===== config.mk =====
export PLATFORM = asap7
export DESIGN_NAME = sar_adc_ctrl
export DESIGN_NICKNAME = d
export VERILOG_FILES = /design/src/rtl/sar_pkg.sv /design/src/rtl/sar_adc_ctrl.sv
export SDC_FILE = /design/constraint.sdc
export NUM_CORES = 1
export LEC_CHECK = 0
export CORE_ASPECT_RATIO = 1.4
export CORE_MARGIN = 2
export CORE_UTILIZATION = 57
export CORNER = BC
export CTS_BUF_LIST = BUFx4_ASAP7_75t_R
export DETAILED_ROUTE_END_ITERATION = 10
export DONT_BUFFER_PORTS = 1
export GPL_TIMING_DRIVEN = 0
export PLACE_DENSITY = 0.75
export SKIP_CTS_REPAIR_TIMING = 1
export SYNTH_ARGS = -nofsm -noshare
export SYNTH_HDL_FRONTEND = slang
export SYNTH_SLANG_ARGS = --single-unit

===== constraint.sdc =====
# times in ps, capacitances in fF
create_clock -name clk -period 170 [get_ports clk]
set_input_delay 25.5 -clock clk [delete_from_list [all_inputs] [get_ports clk]]
set_output_delay 25.5 -clock clk [all_outputs]
set_load 1 [all_outputs]

===== src/rtl/sar_pkg.sv =====
// Shared types and constants for the successive-approximation ADC controller.
package sar_pkg;

    // Controller phases: waiting for a start request, or walking the trial bits.
    typedef enum logic {
        SAR_IDLE,
        SAR_CONV
    } sar_state_t;

    // Default resolution; must match the 'bits' parameter of the companion dac.
    localparam int SAR_DEFAULT_BITS = 8;

    // Width of the trial-bit pointer; a one-bit converter still needs one bit.
    function automatic int sarPtrWidth(input int bits);
        return (bits > 1) ? $clog2(bits) : 1;
    endfunction

endpackage


===== src/rtl/sar_adc_ctrl.sv =====
// Successive-approximation controller. It drives the dac trial code, reads one
// comparator decision per clock, and presents the converted code after BITS trials.
// Code vectors are indexed MSB-first: index 0 carries weight 2^(BITS-1).
module sar_adc_ctrl
    import sar_pkg::*;
#(
    parameter int BITS = SAR_DEFAULT_BITS
) (
    input  logic            clk,
    input  logic            rst,
    input  logic            start,
    input  logic            cmp,
    output logic [0:BITS-1] dac_code,
    output logic [0:BITS-1] data,
    output logic            valid,
    output logic            busy
);

    localparam int PTR_W = sarPtrWidth(BITS);
    localparam logic [PTR_W-1:0] LAST_PTR = PTR_W'(BITS - 1);

    sar_state_t       state_q;
    logic [PTR_W-1:0] ptr_q;
    logic [0:BITS-1]  code_q;
    logic [0:BITS-1]  data_q;
    logic             valid_q;
    logic             busy_q;

    logic             cmpBit;
    logic [0:BITS-1]  decided_d;
    logic [0:BITS-1]  trial_d;

    // Resolve the bit under trial from the comparator and arm the next trial bit;
    // an unknown comparator level falls into the else path and clears the bit.
    always_comb begin
        cmpBit    = 1'b0;
        decided_d = code_q;
        trial_d   = code_q;
        if (cmp == 1'b1) begin
            cmpBit = 1'b1;
        end
        for (int i = 0; i < BITS; i++) begin
            if (PTR_W'(i) == ptr_q) begin
                decided_d[i] = cmpBit;
            end
        end
        trial_d = decided_d;
        if (ptr_q != LAST_PTR) begin
            for (int i = 0; i < BITS; i++) begin
                if (PTR_W'(i) == (ptr_q + PTR_W'(1))) begin
                    trial_d[i] = 1'b1;
                end
            end
        end
    end

    // Conversion sequencer: accepts start only when idle, steps one bit per clock,
    // and publishes the final code together with a single-cycle valid pulse.
    always_ff @(posedge clk or negedge rst) begin
        if (!rst) begin
            state_q <= SAR_IDLE;
            ptr_q   <= '0;
            code_q  <= '0;
            data_q  <= '0;
            valid_q <= 1'b0;
            busy_q  <= 1'b0;
        end else begin
            case (state_q)
                SAR_IDLE: begin
                    valid_q <= 1'b0;
                    if (start) begin
                        state_q   <= SAR_CONV;
                        busy_q    <= 1'b1;
                        ptr_q     <= '0;
                        code_q    <= '0;
                        code_q[0] <= 1'b1;
                    end
                end
                SAR_CONV: begin
                    if (ptr_q == LAST_PTR) begin
                        state_q <= SAR_IDLE;
                        busy_q  <= 1'b0;
                        valid_q <= 1'b1;
                        ptr_q   <= '0;
                        code_q  <= decided_d;
                        data_q  <= decided_d;
                    end else begin
                        ptr_q  <= ptr_q + PTR_W'(1);
                        code_q <= trial_d;
                    end
                end
                default: begin
                    state_q <= SAR_IDLE;
                    busy_q  <= 1'b0;
                    valid_q <= 1'b0;
                    ptr_q   <= '0;
                end
            endcase
        end
    end

    assign dac_code = code_q;
    assign data     = data_q;
    assign valid    = valid_q;
    assign busy     = busy_q;

endmodule


==> reports/qor.yml, run 1 <==
reg2reg_depth: 7
slew_headroom_pct: 77.9
utilization_pct: 72.3
rr_startpoint: "ptr_q[0]"
grt_max_degree: 23
yosysUniqueCellTypes: 23
worst_slew_pin_slew_ps: 70.7
fin_crit_sh_pct: 97.3
drt-vias-per-instance: 5.78
hpwlAfterDp_um: 244
startpoint: "ptr_q[0]"
die_w_um: 8.62
power_density_nw_per_um2: 54100
setup_tns_ps: 0
htree_levels: 1
status: "finished, final reports clean"
layout_common_cells: "INVx1, DFFASRHQNx1, TIEHIx1"
endpoint_kind: "flop"
routedWlPerCell_um: 1.58
rsz0062_at_grt: "false"
wirelength_um: 321
syn_to_final_growth_pct: 19.4
fin_hold_ws_ps: 2.34
drv.max_cap_violation_count: 0
yosys_warnings: 1
cts_sinks: 22
port_buffers: 0
nNetsFinal: 163
layout_commonest_cell: "INVx1"
grt_remaining_overflow: 0
drive_above_1_share_pct: 28.0
setup_viol: 0
antenna_cells: 0
skew_ps: 2.16
ys_ff_latch: 22
drc: 0
nFillCells: 147
timing.fmax_mhz: 6040
power.leakage_nw: 9.86
synthCells: 124
clkSlewWorstSetupHoldPaths_ps: 16
arrival_ps: 192
syn_avg_cell_area_um2: 0.137
vias: 1174
core_um2: 28.2
crit_required_ps: 197
cts_made_buffers: 3
fp.dieArea_um2: 90.3
start_kind: "flop"
initial_core_util_pct: 60.5
slew_violations: 0
finalCriticalPeriod_ps: 165
rrSetupSlack_ps: 5
antenna_left: 0
stdcell_area_um2: 20.4
ys_seq_area_share_pct: 48.9
hold_viol: 0
hold_path.class: "input pin to flop"
cp-endpoint: "data[4]"
vdd_ir_drop_max_mv: 26.3
grt_usage_pct: 4.21
dpl_cell_area_um2: 19.3
tritoncts: "done"
boundaryPins: 22
first_global_vias: 1050
r2r-end: "data[4]"
initialDrtViolationCount: 49
die_y_um: 10.5
netlist_area_um2: 17.0
ctsLongestPathBuffers: 2
cts_root_buf: "BUFx4"
routabilityCongestion: 0.512
critPathMaxFanout: 8
setup.worst_path.class: "flop to flop"
drt-pass1-iter-count: 4
insertion_delay_ps: 39
grt_pass1_wl_um: 503
core.rowCount: 23
==> how the worst min path moves through the flow <==
stage	from	to	cells past startpoint
after floorplan	rst	busy	0
after global placement	rst	valid	0
after detailed placement	rst	valid	0
after CTS	rst	valid	0
after global routing	start	busy	2
final	start	busy	2
==> cell type report <==
cell class / instances / area (um2) / area share [%]
Buffer: 8 / 0.889 / 4.37
Timing Repair Buffer: 9 / 0.744 / 3.65
Inverter: 23 / 1.01 / 4.94
Multi-Input combinational cell: 70 / 6.77 / 33.2
Tap cell: 46 / 1.34 / 6.59
Clock buffer: 3 / 0.306 / 1.50
Tie cell: 22 / 0.962 / 4.73
Sequential cell: 22 / 8.34 / 41.0
==> critical path, stage by stage, from the launching register on <==
cell and delay, ps:
DFFASRHQNx1 44, BUFx6f 17, OR3x1 21, BUFx6f 14, OR2x2 16, BUFx6f 15
NAND2x1 8, OA21x2 16
==> synth_stat cells, drive strengths merged <==
cell type	instances	area [um2]
AND2	6	0.583
AND3	2	0.175
AND4	1	0.102
AO21	14	1.24
AO32	5	0.583
AOI21	3	0.350
BUF	8	0.889
DFFASRHQN	22	8.34
INV	23	1.01
NAND2	6	0.525
NOR2	5	0.437
OA21	10	1.02
OAI21	2	0.233
OR2	3	0.262
OR3	11	1.05
OR4	2	0.204
TIEHI	1	0.0437
==> metrics by stage <==
step | cells | worst slack (ps) | power, mW
floorplan | 145 | 6.17 | 0.908
global placement | 191 | 0.278 | 0.958
detailed placement | 191 | -0.0263 | 0.967
CTS | 194 | -1.94 | 1.06
global route | 203 | 1.46 | 1.14
finish | 203 | 4.57 | 1.10
==> flip-flops by register name, indices dropped and copies added (netlist names) <==
name      count
data          8
state_q       1
ptr_q         3
dac_code      8
busy          1
valid         1
==> layer usage <==
metal  vias up  GRT usage (%)  routed length [um]
M2         642           8.21                 114
M6           0              0                   0
M5           0           1.39                  11
M7           -              0                   0
M1         447              -                   -
M4          14           1.90                  33
M3          71           8.93                 162
==> where the power goes <==
part	switching (mW)	internal, mW
logic	0.296	0.307
registers	0.0560	0.344
clock network	0.0560	0.0427
==> cell families (layout without fill, tap and decap cells) <==
group / Yosys count / count (layout) / share of synthesized area, %
buffers and inverters: 31 / 43 / 11.1
AND/OR/NAND/NOR: 36 / 36 / 19.6
AO/OA/AOI/OAI: 34 / 34 / 20.1
flip-flops: 22 / 22 / 48.9
other: 1 / 22 / 0.257
(Power assumes the default switching activity.)
==> inputs of run 2 (changes only) <==
MAX_ROUTING_LAYER = M5   (was unset)
SETUP_SLACK_MARGIN = 20.0   (was unset)
==> reports/qor.yml, run 2 (synthesis gave the netlist of run 1 again) <==
grt_busiest_layer: "M2"
worst_slew_pin_slew_ps: 71.8  # +1.14 ps
slew_violations: 0  # unchanged
wirelength_um: 334  # +4.0%
skew_ps: 1.67  # -0.489 ps
grt_usage_pct: 5.72  # +1.5 points
timing.fmax_mhz: 6010  # -0.61%
rr_startpoint: "ptr_q[0]"
dr_wl_m3_um: 165  # +1.9%
cts_made_buffers: 3  # unchanged
boundaryPins: 22  # unchanged
worstHoldStart: "start"
fin_hold_ws_ps: 1.78  # -0.565 ps
fp.dieArea_um2: 90.3  # unchanged
slew_headroom_pct: 77.6  # -0.36 points
ctsLongestPathBuffers: 2  # unchanged
fin_crit_sh_pct: 97.9  # +0.60 points
finalPower_mw: 1.14  # +3.2%
grt_pass1_wl_um: 523  # +4.0%
reg2reg_depth: 7  # unchanged
drc: 0  # unchanged
setup_tns_ps: 0  # unchanged
setup.worst_path.class: "flop to flop"
setup_viol: 0  # unchanged
tritoncts: "done"
core_um2: 28.2  # unchanged
insertion_delay_ps: 39  # about the same
stdcell_area_um2: 21.0  # +3.0%
antenna_left: 0  # unchanged
finish.cell_count_without_fillers: 208  # +2.5%
drt-vias-per-instance: 5.82  # +0.67%
use_m4_pct: 1.94  # +0.044 points
start_kind: "flop"
nNetsFinal: 167  # +2.5%
m2_usage_pct: 9.13  # +0.92 points
syn_to_final_growth_pct: 23.0
drt-pass1-iter-count: 3  # -1
die_w_um: 8.62  # unchanged
use_m3_pct: 8.86  # -0.067 points
rsz0062_at_grt: "true"
status: "finished, final reports clean"
routabilityCongestion: 0.557  # +8.8%
hold_viol: 0  # unchanged
routedWlPerCell_um: 1.61  # +1.5%
r2r-end: "data[4]"
arrival_ps: 194  # +2 ps
clkSlewWorstSetupHoldPaths_ps: 18  # about the same
first_global_vias: 1038  # -1.1%
drv.max_cap_violation_count: 0  # unchanged
rrSetupSlack_ps: 4  # about the same
die_y_um: 10.5  # unchanged
vias: 1211  # +3.2%
startpoint: "ptr_q[0]"
cts_sinks: 22  # unchanged
antenna_cells: 0  # unchanged
power.leakage_nw: 10.6  # +7.5%
critPathMaxFanout: 7  # -1
initialDrtViolationCount: 65  # +33%
wl_m4_um: 34  # +3.0%
cts_root_buf: "BUFx4"
endpoint_kind: "flop"
wl_m2_um: 122  # +7.0%
drive_above_1_share_pct: 32.7  # +4.7 points
dpl_cell_area_um2: 19.3  # about the same
grt_max_degree: 23  # unchanged
power_density_nw_per_um2: 54200  # +0.23%
finalCriticalPeriod_ps: 166  # +1.01 ps
min_path_cells: 2  # unchanged
dpl.cell_count: 191  # unchanged
hpwlAfterDp_um: 249  # +2.0%
htree_levels: 1  # unchanged
hold_path_end: "busy"
initial_core_util_pct: 60.5  # unchanged
grt_remaining_overflow: 0  # unchanged
crit_required_ps: 198  # about the same
layout_common_cells: "DFFASRHQNx1, TIEHIx1, INVx1"
hold_path.class: "input pin to flop"
vdd_ir_drop_max_mv: 25.6  # -2.6%
port_buffers: 0  # unchanged
core.rowCount: 23  # unchanged
## run 2: per-stage QoR
step | setup WS (ps) | util (%)
floorplan | 6.17 | -
global placement | 0.219 | 68.6
detailed placement | -1.08 | 68.6
CTS | -2.49 | 69.9
global route | 0.630 | 74.4
finish | 3.56 | 74.4
## run 2: critical path: stages, from the launching register on
cell and delay (ps):
DFFASRHQNx1 44, BUFx6f 17, OR3x1 22, BUFx6f 14, OR2x2 16, BUFx6f 15
NAND2x1 8, OA21x2 17
## run 2: how the worst max path moves through the flow
stage	to	cells after the start
floorplan	data[0]	7
global placement	data[4]	7
detailed placement	data[4]	7
CTS	data[4]	7
global route	data[4]	7
finish	data[4]	7
## run 2: final cells by class
class,instances,area [um2]
buffer,8,0.948
tap,46,1.34
clock buffer,3,0.306
fill,150,7.20
clock inverter,1,0.0583
timing repair buffer,13,1.09
sequential,22,8.34
multi-input combinational,70,6.88
inverter,23,1.04
tie,22,0.962
## run 2: per-layer routing
metal	part of all wire, %	vias up
M7	0	-
M6	0	0
M5	3.3	0
M4	10	13
M3	49	72
M2	37	670
M1	-	456
## run 2: where the power goes
group / switching, mW / leakage [nW] / internal [mW]
registers: 0.0534 / 2.63 / 0.344
logic: 0.309 / 7.71 / 0.326
clock network: 0.0604 / 0.261 / 0.0445
